`config.mk`:
```
export PLATFORM = ihp-sg13g2
export DESIGN_NAME = bp_inflight_queue
export DESIGN_NICKNAME = d
export VERILOG_FILES = /design/src/rtl/bp_inflight_queue.sv
export SDC_FILE = /design/constraint.sdc
export NUM_CORES = 1
export LEC_CHECK = 0
export BUFFER_PORTS_ARGS = -buffer_cell sg13g2_buf_2
export CAP_MARGIN = 20
export CORE_ASPECT_RATIO = 0.8
export CORE_MARGIN = 20
export CORE_UTILIZATION = 50
export DETAILED_ROUTE_END_ITERATION = 8
export MAX_ROUTING_LAYER = Metal4
export PLACE_DENSITY = 0.7
export RECOVER_POWER = 25
export SLEW_MARGIN = 20
export SYNTH_ARGS = -nofsm -noshare
export SYNTH_HDL_FRONTEND = slang
export SYNTH_SLANG_ARGS = --single-unit
```
`constraint.sdc`:
```
create_clock -name clk -period 4.8 [get_ports clk]
set_clock_uncertainty 0.1 [all_clocks]
set_input_delay 0.96 -clock clk [delete_from_list [all_inputs] [get_ports clk]]
set_output_delay 0.96 -clock clk [all_outputs]
set_load 0.01 [all_outputs]
```
`src/rtl/bp_inflight_queue.sv`:
```
// In-flight branch queue: records {prediction, PHT index} per fetched branch, trains the
// predictor at commit and restores speculative history on a mispredict.
module bp_inflight_queue #(
  parameter int DEPTH     = 16,
  parameter int GHR_DEPTH = 30,
  parameter int PHT_DEPTH = 10
) (
  input  logic                 clk,
  input  logic                 rst,
  input  logic                 fetch_valid,
  input  logic                 fetch_is_br,
  input  logic [31:0]          fetch_pc,
  input  logic                 pred_take,
  output logic                 fetch_ready,
  output logic [GHR_DEPTH-1:0] spec_ghr,
  input  logic                 rob_pop,
  input  logic [6:0]           commit_opcode,
  input  logic                 commit_take,
  output logic                 upd_valid,
  output logic [PHT_DEPTH-1:0] upd_idx,
  output logic                 upd_take,
  output logic                 flush_branch,
  output logic                 underflow
);
  localparam int PW = $clog2(DEPTH);
  localparam logic [PW:0] FULL_CNT = (PW + 1)'(DEPTH);
  localparam logic [6:0]  OP_BRANCH = 7'b1100011;

  typedef struct packed {
    logic                 take;
    logic [PHT_DEPTH-1:0] idx;
  } entry_t;

  entry_t mem_q [DEPTH];

  logic [PW-1:0]        head_q, head_d, tail_q, tail_d;
  logic [PW:0]          count_q, count_d;
  logic [GHR_DEPTH-1:0] spec_ghr_q, spec_ghr_d, arch_ghr_q, arch_ghr_d;
  logic                 upd_valid_q, upd_take_q, flush_q, underflow_q, underflow_d;
  logic [PHT_DEPTH-1:0] upd_idx_q;

  logic                 br_commit, pop, mispredict, push;
  entry_t               head_entry, push_entry;
  logic                 unused_bits;

  assign unused_bits = ^{fetch_pc[31:PHT_DEPTH+2], fetch_pc[1:0], arch_ghr_q[GHR_DEPTH-1]};

  assign fetch_ready = (count_q != FULL_CNT);
  assign head_entry  = mem_q[head_q];
  assign br_commit   = rob_pop && (commit_opcode == OP_BRANCH);
  assign pop         = br_commit && (count_q != '0);
  assign mispredict  = pop && (head_entry.take != commit_take);
  assign push        = fetch_valid && fetch_is_br && fetch_ready && !mispredict;

  assign push_entry.take = pred_take;
  assign push_entry.idx  = spec_ghr_q[PHT_DEPTH-1:0] ^ fetch_pc[PHT_DEPTH+1:2];

  always_comb begin
    head_d      = head_q;
    tail_d      = tail_q;
    count_d     = count_q;
    spec_ghr_d  = spec_ghr_q;
    arch_ghr_d  = arch_ghr_q;
    underflow_d = underflow_q;

    if (pop) begin
      arch_ghr_d = {arch_ghr_q[GHR_DEPTH-2:0], commit_take};
    end
    if (br_commit && (count_q == '0)) begin
      underflow_d = 1'b1;
    end

    // A mispredict wins over everything: queue collapses and history rolls back to the
    // architectural path extended by the resolved outcome.
    if (mispredict) begin
      head_d     = '0;
      tail_d     = '0;
      count_d    = '0;
      spec_ghr_d = {arch_ghr_q[GHR_DEPTH-2:0], commit_take};
    end else begin
      if (pop) begin
        head_d = head_q + 1'b1;
      end
      if (push) begin
        tail_d     = tail_q + 1'b1;
        spec_ghr_d = {spec_ghr_q[GHR_DEPTH-2:0], pred_take};
      end
      if (push && !pop) begin
        count_d = count_q + 1'b1;
      end else if (pop && !push) begin
        count_d = count_q - 1'b1;
      end
    end
  end

  always_ff @(posedge clk) begin
    if (rst) begin
      head_q      <= '0;
      tail_q      <= '0;
      count_q     <= '0;
      spec_ghr_q  <= '0;
      arch_ghr_q  <= '0;
      underflow_q <= 1'b0;
      upd_valid_q <= 1'b0;
      upd_idx_q   <= '0;
      upd_take_q  <= 1'b0;
      flush_q     <= 1'b0;
    end else begin
      head_q      <= head_d;
      tail_q      <= tail_d;
      count_q     <= count_d;
      spec_ghr_q  <= spec_ghr_d;
      arch_ghr_q  <= arch_ghr_d;
      underflow_q <= underflow_d;
      upd_valid_q <= pop;
      upd_idx_q   <= pop ? head_entry.idx : '0;
      upd_take_q  <= pop && commit_take;
      flush_q     <= mispredict;
    end
  end

  always_ff @(posedge clk) begin
    if (push) begin
      mem_q[tail_q] <= push_entry;
    end
  end

  assign spec_ghr     = spec_ghr_q;
  assign upd_valid    = upd_valid_q;
  assign upd_idx      = upd_idx_q;
  assign upd_take     = upd_take_q;
  assign flush_branch = flush_q;
  assign underflow    = underflow_q;
endmodule

```
==> results.md, run 1 <==
- Run status: completed
- Crit path largest cell delay: 0.73 ns
- CP Capture Type: flip-flop
- Slew Limit Fails: 0
- Slowest-stage cell, CP: nand4_1
- Simple-gate portion of the synthesized area: 0.0890
- CTS root buf: buf_8
- Initial drt markers: 304
- Mux cell area share after synthesis: 0.256
- Ant. Diodes: 0
- Hold Slack: 0.202 ns
- First-pass DRT Iterations: 4
- Hold depth: 2
- Layout cell share with drive strength beyond 1: 0.0575
- Worst-margin pin slew: 0.875 ns
- CP required: 4.88 ns
- Total die area: 63200 um^2
- Worst path cell trace: buf_1, mux4_1, mux4_1, xnor2_1, nand2b_1, buf_1, nand4_1, buf_1, mux2_1
- Peak Freq: 328 MHz
- Total Routing Usage GR: 0.110
- Vias in the first global route: 8283
- CTS tree: done
- CTS Hold Buffers Added: 0
- CTS buffer count: 43
- Max-fanout violation count: 0
- Largest net degree at the start of global routing: 9
- Final setup violation count: 0
- Vias: 7481
- Seq/Total Area, Yosys: 0.584
- Postcts setup bufs: 0
- Htree depth: 3
- Netlist cell types: 31
- Clock Latency Late Sink: 0.30 ns
- First-pass GRT wire length: 58700 um
- # rows: 49
- Worst setup SP type: flip-flop
- Antenna violations before repair: 0
- Fin util: 0.612
- I/O pins: 91
- Post-synthesis xor/xnor area fraction: 0.0150
- Slew HR: 0.651
- Period minus WS final: 3.05 ns
- Fin Setup TNS: 0 ns
- Clk slew on worst S/H paths: 0.03 ns
- Port-buffer cells: 68
- Core Box Area: 43700 um^2
- Lkg Pwr: 1230 nW
- Max-cap viol count: 0
- DRC violations left: 0
- Final nets: 1363
- CTS sink cnt: 266
- R2R setup slack: 1.75 ns
- Post-synthesis compound-gate area fraction: 0.0211
- Largest family of logic cells by synthesized area: multiplexers
- Number of hold violations in the final report: 0
- Area delta synth->final: 19.8%
- Synth warn: 1
- Hold Path Class: flip-flop to flip-flop
- Synth Cell Area: 22300 um^2
- Drt total wl: 37300 um
- Initial Util: 0.511
- CP most frequent cell: buf_1
- CTS resizes: 0
- Worst R2R Path Depth: 9
- Worst EP arrival: 3.13 ns
- Die Ht: 229 um
- Die W: 276 um
- Post-route ant nets: 0
- Power density cells: 201 nW/um^2
- Tapcell Cnt: 0
- GP Congestion: 0.583
- Type of the worst setup path: flip-flop to flip-flop
- Overflow after GRT: 0
- Vias per cell: 5.66
- RSZ-0062 raised after global routing: no
- Final period util: 0.635
- Synthesized area per cell: 24.1 um^2
- Crit-path max FO: 8
- Max clock buf depth: 3
- HPWL Detailed: 27400 um
- WL per Instance: 28.2 um
- Synth Instances: 927
- Flop and latch count out of synthesis: 266
- VDD IR max: 0.00195 V
## worst paths after layout
check                    startpoint                endpoint
max                       flip-flop  mem_q[10][8]$_DFFE_PP_
min          underflow$_SDFFE_PP0P_  underflow$_SDFFE_PP0P_
max reg2reg               flip-flop  mem_q[10][8]$_DFFE_PP_
min reg2reg  underflow$_SDFFE_PP0P_  underflow$_SDFFE_PP0P_
## final cells by class
cell class                      count  area, um^2
Fill cell                        2117       16900
Sequential cell                   266       13000
Multi-Input combinational cell    579        8480
Clock buffer                       50        2070
Tie cell                          266        1930
Timing Repair Buffer              159        1200
Inverter                            2        10.9
## synth_stat cells
master,n,area share
a21o_1,1,0.00057
buf_2,10,0.0041
nor3_1,30,0.012
xor2_1,17,0.011
a221oi_1,1,0.00065
or4_1,1,0.00065
dfrbpq_1,266,0.58
nand2b_1,11,0.0045
buf_8,3,0.0032
mux2_1,214,0.17
buf_4,16,0.010
tiehi,1,0.00033
or2_1,3,0.0012
nor4_2,1,0.00098
inv_1,2,0.00049
nor4_1,2,0.00098
nand4_1,18,0.0088
and2_1,8,0.0033
nor2b_2,1,0.00057
a22oi_1,1,0.00049
mux4_1,48,0.082
nand2_1,73,0.024
a21oi_1,45,0.018
o21ai_1,1,0.00041
nand2b_2,1,0.00065
nor2b_1,4,0.0016
xnor2_1,6,0.0039
a21oi_2,1,0.00065
buf_1,50,0.016
nor2_1,88,0.029
nand3_1,3,0.0012
## critical path: cells and delay by family, from the launching register on
kind / cells / cell delay, ns
simple gates: 2 / 0.86
buf+inv: 3 / 0.81
mux: 3 / 0.71
flops: 1 / 0.33
xor+xnor: 1 / 0.11
## state kept, by name, indices dropped and copies added (netlist names), named ones only
register      cells
mem_q           176
spec_ghr         30
arch_ghr_q       29
upd_idx          10
count_q           5
head_q            4
tail_q            4
flush_branch      1
underflow         1
upd_take          1
upd_valid         1
## kinds of logic (layout without fill, tap and decap cells)
| group | Yosys count | after routing |
|---|---|---|
| multiplexers | 262 | 262 |
| XOR/XNOR | 23 | 23 |
| buffers and inverters | 81 | 211 |
| AO/OA/AOI/OAI | 50 | 50 |
| flip-flops | 266 | 266 |
| other | 1 | 266 |
| AND/OR/NAND/NOR | 244 | 244 |
## metal layers
metal	track usage	wire length, um	vias to the layer above
Metal5	-	0	-
Metal2	0.189	19600	3350
Metal3	0.134	17300	70
Metal4	0	373	0
Metal1	-	-	4061
## metrics by stage
stage | instances | worst slack, ns | cell area, um^2 | total power, mW
detailed placement | 1272 | 1.67 | 24800 | 3.36
CTS | 1322 | 1.74 | 26800 | 5.40
global route | 1322 | 1.55 | 26700 | 5.50
global placement | 1272 | 1.72 | 24800 | 3.36
finish | 1322 | 1.75 | 26700 | 5.38
floorplan | 1192 | 2.59 | 24200 | 3.32
## where the power goes
part	switching (mW)	internal (mW)
Combinational	0.0941	0.110
Clock	0.662	1.37
Sequential	0.0276	3.11
Total	0.784	4.59
## cells in the final DEF (no fill, tap or decap)
cell type,Yosys,layout
nor2_1,88,88
mux2_1,214,214
nor2b_2,1,1
xor2_1,17,17
or4_1,1,1
a21o_1,1,1
nand4_1,18,18
nor3_1,30,30
tiehi,1,266
nand3_1,3,3
nor4_1,2,3
o21ai_1,1,1
buf_8,3,9
nand2_1,73,73
or2_1,3,3
a21oi_2,1,1
a221oi_1,1,1
mux4_1,48,48
dfrbpq_1,266,266
buf_1,50,135
nor2b_1,4,4
nand2b_1,11,12
and2_1,8,8
xnor2_1,6,6
buf_16,0,41
inv_1,2,2
a21oi_1,45,45
a22oi_1,1,1
buf_2,10,24
Note: power is estimated with default switching activity, not from simulation.
==> inputs of run 2 (changes only) <==
Settings changed: ABC_AREA set to 1, PLACE_DENSITY 0.7 to 0.72.
Clock period 4.8 ns to 2.8 ns, I/O delays scaled along.
==> results.md, run 2 <==
- Synth warn: 1
- Run status: completed
- Die W: 290 um
- Worst EP arrival: 2.62 ns
- Max-fanout violation count: 0
- WL per Instance: 24.6 um
- Overflow after GRT: 0
- Clock Latency Late Sink: 0.31 ns
- Lkg Pwr: 1360 nW
- Layout cell share with drive strength beyond 1: 0.0778
- Post-route ant nets: 0
- Slew Limit Fails: 0
- CTS Hold Buffers Added: 0
- Initial Util: 0.509
- Final setup violation count: 0
- Most common cell after layout, fill and taps aside: nand2_1
- Drt total wl: 51200 um
- Prevailing post-synth register cell: dfrbpq_1
- Core Box Area: 49000 um^2
- Type of the worst setup path: flip-flop to flip-flop
- CTS resizes: 0
- Final period util: 0.907
- DRT Metal2 WL: 26300 um
- Period minus WS final: 2.54 ns
- Port-buffer cells: 68
- Ant. Diodes: 0
- Fillers: 2670
- First-pass DRT Iterations: 4
- CTS sink cnt: 266
- Peak Freq: 394 MHz
- Max clock buf depth: 3
- Post-synth top cells: 430 x nand2_1, 266 x dfrbpq_1, 218 x nand3_1
- Hold Slack: 0.183 ns
- Top-area cell type share of the netlist area: 0.523
- Tapcell Cnt: 0
- Top Metal Used: Metal4
- Initial drt markers: 609
- Synth Instances: 1642
- CTS buffer count: 43
- Metal3 routed WL: 23100 um
- Final nets: 2123
- Post-synth top area cell: dfrbpq_1
- Total die area: 69400 um^2
- Vias: 11580
- Netlist cell types: 29
- Vias in the first global route: 11870
- CTS root buf: buf_8
- Seq/Total Area, Yosys: 0.523
- Max-cap viol count: 0
- CTS tree: done
- CP required: 2.88 ns
- Antenna violations before repair: 0
- Worst-margin pin slew: 0.557 ns
- CP Capture Type: flip-flop
- Power density cells: 320 nW/um^2
- Total Routing Usage GR: 0.134
- Largest Register: mem_q
- Top cells by area, synth: dfrbpq_1 52%, nand2_1 13%, nand3_1 7.9%, a21oi_1 5.4%, o21ai_1 3.5%
- Cell with the most instances after synthesis: nand2_1
- Routed wl Metal4: 1730 um
- Clk slew on worst S/H paths: 0.03 ns
- Synthesized area per cell: 15.2 um^2
- VDD IR max: 0.00892 V
- HPWL Detailed: 39100 um
- Area delta synth->final: 17.5%
- RSZ-0062 raised after global routing: no
- Htree depth: 3
- Flop and latch count out of synthesis: 266
- Worst setup SP type: flip-flop
- First-pass GRT wire length: 80600 um
- Hold Path Class: flip-flop to flip-flop
- # rows: 52
- Fin Setup TNS: 0 ns
- Vias per cell: 5.56
- Largest net degree at the start of global routing: 9
- Synth Cell Area: 24900 um^2
- Most frequent cells in the layout: 427 x nand2_1, 266 x dfrbpq_1, 266 x tiehi
- DRC violations left: 0
- Slew HR: 0.778
- Die Ht: 240 um
- GP Congestion: 0.591
- Postcts setup bufs: 0
- Max reg flops: 176
- Crit-path max FO: 8
- Number of hold violations in the final report: 0
- I/O pins: 91
- R2R setup slack: 0.26 ns
run 2: cell types whose count changed in the layout (fill, tap and decap cells not counted), sizes merged, moves of 90 or more:
cell and change:
mux2 -214, o21ai +95, buf +90, inv +99, nand2 +426, nand3 +215
a21oi +105
run 2: layer usage:
| metal | GRT usage | up-vias |
|---|---|---|
| Metal5 | - | - |
| Metal4 | 0.00205 | 0 |
| Metal3 | 0.156 | 252 |
| Metal2 | 0.237 | 5194 |
| Metal1 | - | 6134 |
run 2: logic make-up (layout without fill, tap and decap cells):
kind of cell           Yosys count  count (layout)  share of synthesized area
AND/OR/NAND/NOR                882             882                      0.291
flip-flops                     266             266                      0.523
AO/OA/AOI/OAI                  252             252                     0.0933
buffers and inverters          225             400                     0.0828
XOR/XNOR                        16              16                    0.00933
other                            1             266                   0.000291
run 2: final timing paths:
check,from,to,depth (start not counted)
worst min register to register,mem_q[9][5]$_DFFE_PP_,mem_q[9][5]$_DFFE_PP_,2
worst max register to register,flip-flop,mem_q[14][8]$_DFFE_PP_,16
worst min-delay path,mem_q[9][5]$_DFFE_PP_,mem_q[9][5]$_DFFE_PP_,2
worst max-delay path,flip-flop,mem_q[14][8]$_DFFE_PP_,16
run 2: report_power, final:
part           internal, mW  total (mW)  switching (mW)
Combinational         0.155       0.424           0.269
Sequential             5.34        5.40          0.0629
Clock                  2.35        3.53            1.18
run 2: worst max-delay path, cell delays in order (launching register included):
cell and delay [ns]:
dfrbpq_1 0.36, inv_8 0.07, buf_1 0.18, nand2_1 0.07, nand3_1 0.07, nand3_1 0.06, nand3_1 0.17, nand2_2 0.09
nand2_2 0.07, nand3_1 0.09, nand2_2 0.13, nor2_2 0.25, buf_1 0.21, buf_2 0.13, buf_1 0.18, nand3_1 0.11
nand2_1 0.06
run 2: stage by stage:
stage | total power [mW] | setup WS (ns) | util | instance area, um^2 | instances
CTS | 9.37 | 0.250 | 0.599 | 29300 | 2082
floorplan | 5.75 | 1.09 | - | 26800 | 1907
finish | 9.36 | 0.260 | 0.598 | 29300 | 2082
global route | 9.58 | 0.0922 | 0.598 | 29300 | 2082
global placement | 5.84 | 0.334 | 0.557 | 27300 | 2031
detailed placement | 5.85 | 0.292 | 0.557 | 27300 | 2032
run 2: layout make-up:
class / count / area, um^2 / area share
repair buffers: 249 / 1850 / 0.0633
flip-flops and latches: 266 / 13000 / 0.445
tie cells: 266 / 1930 / 0.0660
multi-input cells: 1150 / 9810 / 0.335
clock buffers: 50 / 2070 / 0.0708
inverters: 101 / 572 / 0.0195
==> inputs of run 3 (changes only) <==
Settings changed: CORE_ASPECT_RATIO 0.8 to 0.7, GPL_ROUTABILITY_DRIVEN set to 0.
==> results.md, run 3 (same netlist as run 2, synthesis figures left out) <==
- Die Ht: 227 um
- Total die area: 69500 um^2
- Most common cell after layout, fill and taps aside: nand2_1
- Fin Setup TNS: 0 ns
- Clk slew on worst S/H paths: 0.03 ns
- Total power: 9.35 mW
- Max-cap viol count: 0
- Fillers: 2641
- Period minus WS final: 2.51 ns
- Core Box Area: 48300 um^2
- Worst-margin pin slew: 0.491 ns
- CTS buffer count: 43
- Area of the multi-input gates: 9800 um^2
- Setup WS pre-CTS: 0.294 ns
- Max clock buf depth: 3
- Worst setup SP type: flip-flop
- R2R setup slack: 0.29 ns
- Placed cell count: 2025
- Lkg Pwr: 1330 nW
- Overflow after GRT: 0
- Slew HR: 0.804
- Largest Register: mem_q
- I/O pins: 91
- Fin util: 0.604
- Largest net degree at the start of global routing: 9
- Drt total wl: 50000 um
- Vias: 11340
- Area delta synth->final: 17.3%
- Ant. Diodes: 0
- Final nets: 2116
- WL per Instance: 24.1 um
- Metal3 routed WL: 23800 um
- Antenna violations before repair: 0
- Peak Freq: 399 MHz
- Initial drt markers: 554
- FF+latch area: 13000 um^2
- Top Metal Used: Metal4
- First-pass DRT Iterations: 4
- # rows: 48
- Routed wl Metal4: 1240 um
- Postcts setup bufs: 0
- Type of the worst setup path: flip-flop to flip-flop
- Run status: completed
- Slew Limit Fails: 0
- CTS root buf: buf_8
- Clock Latency Late Sink: 0.31 ns
- Number of hold violations in the final report: 0
- CP Capture Point: mem_q[12][9]$_DFFE_PP_
- CP Capture Type: flip-flop
- Fin cells: 2075
- Vias per cell: 5.47
- Final period util: 0.895
- Final setup violation count: 0
- Total Routing Usage GR: 0.130
- Initial Util: 0.515
- Die W: 307 um
- Most frequent cells in the layout: 430 x nand2_1, 266 x dfrbpq_1, 266 x tiehi
- DRT Metal2 WL: 24900 um
- CP required: 2.89 ns
- CTS tree: done
- HPWL Detailed: 38900 um
- Worst R2R Path Depth: 13
- Max reg flops: 176
- Crit-path max FO: 8
- Max-fanout violation count: 0
- Power density cells: 320 nW/um^2
- Hold Path Class: flip-flop to flip-flop
- Setup ws final: 0.293 ns
- Layout cell share with drive strength beyond 1: 0.0771
- RSZ-0062 raised after global routing: no
- CTS resizes: 0
- CTS Hold Buffers Added: 0
- Port-buffer cells: 68
- VDD IR max: 0.0101 V
- RR Endpoint: mem_q[12][9]$_DFFE_PP_
- Htree depth: 3
- First-pass GRT wire length: 78700 um
- Post-route ant nets: 0
- Worst EP arrival: 2.60 ns
- DRC violations left: 0
- Tapcell Cnt: 0
- CTS sink cnt: 266
- Vias in the first global route: 11897
[run 3: cell types whose count changed in the layout (fill, tap and decap cells not counted), sizes merged]
cell,change
buf,-7
[run 3: power by group]
part           total [mW]  internal [mW]  switching (mW)
clock network        3.53           2.35            1.17
registers            5.40           5.34          0.0630
logic               0.421          0.155           0.266
[run 3: stage by stage]
step	area [um^2]	hold slack, ns
final	29200	0.183
after detailed placement	27200	0.177
after CTS	29300	0.185
after floorplan	26800	0.163
after global placement	27200	0.173
after global routing	29200	0.199
[run 3: layout make-up]
| class | count | area share |
|---|---|---|
| multi-input cells | 1150 | 0.336 |
| flip-flops and latches | 266 | 0.446 |
| repair buffers | 242 | 0.0617 |
| tie cells | 266 | 0.0661 |
| clock buffers | 50 | 0.0709 |
| inverters | 101 | 0.0196 |
[run 3: layer usage]
| metal | up-vias | global-route usage |
|---|---|---|
| Metal1 | 6116 | - |
| Metal2 | 4987 | 0.214 |
| Metal3 | 237 | 0.165 |
| Metal4 | 0 | 0.00167 |
| Metal5 | - | - |
[run 3: critical path, stage by stage, from the launching register on]
cell and delay [ns]:
dfrbpq_1 0.28, inv_1 0.23, buf_2 0.20, nand3_1 0.12, nand3_1 0.09, nand3_1 0.14
nand3_1 0.13, nand2_2 0.14, nor2_2 0.11, buf_1 0.23, nand2_1 0.28, buf_1 0.21
nand2_1 0.06, nand2_1 0.05
[run 3: worst min path at each step]
stage                                 from                      to  slack (ns)  depth (start not counted)
floorplan           mem_q[7][10]$_DFFE_PP_  mem_q[7][10]$_DFFE_PP_        0.16                          2
global placement    mem_q[14][7]$_DFFE_PP_  mem_q[14][7]$_DFFE_PP_        0.17                          2
detailed placement  mem_q[10][4]$_DFFE_PP_  mem_q[10][4]$_DFFE_PP_        0.18                          2
CTS                 mem_q[10][4]$_DFFE_PP_  mem_q[10][4]$_DFFE_PP_        0.19                          2
global route        underflow$_SDFFE_PP0P_  underflow$_SDFFE_PP0P_        0.20                          2
finish              mem_q[14][6]$_DFFE_PP_  mem_q[14][6]$_DFFE_PP_        0.18                          2
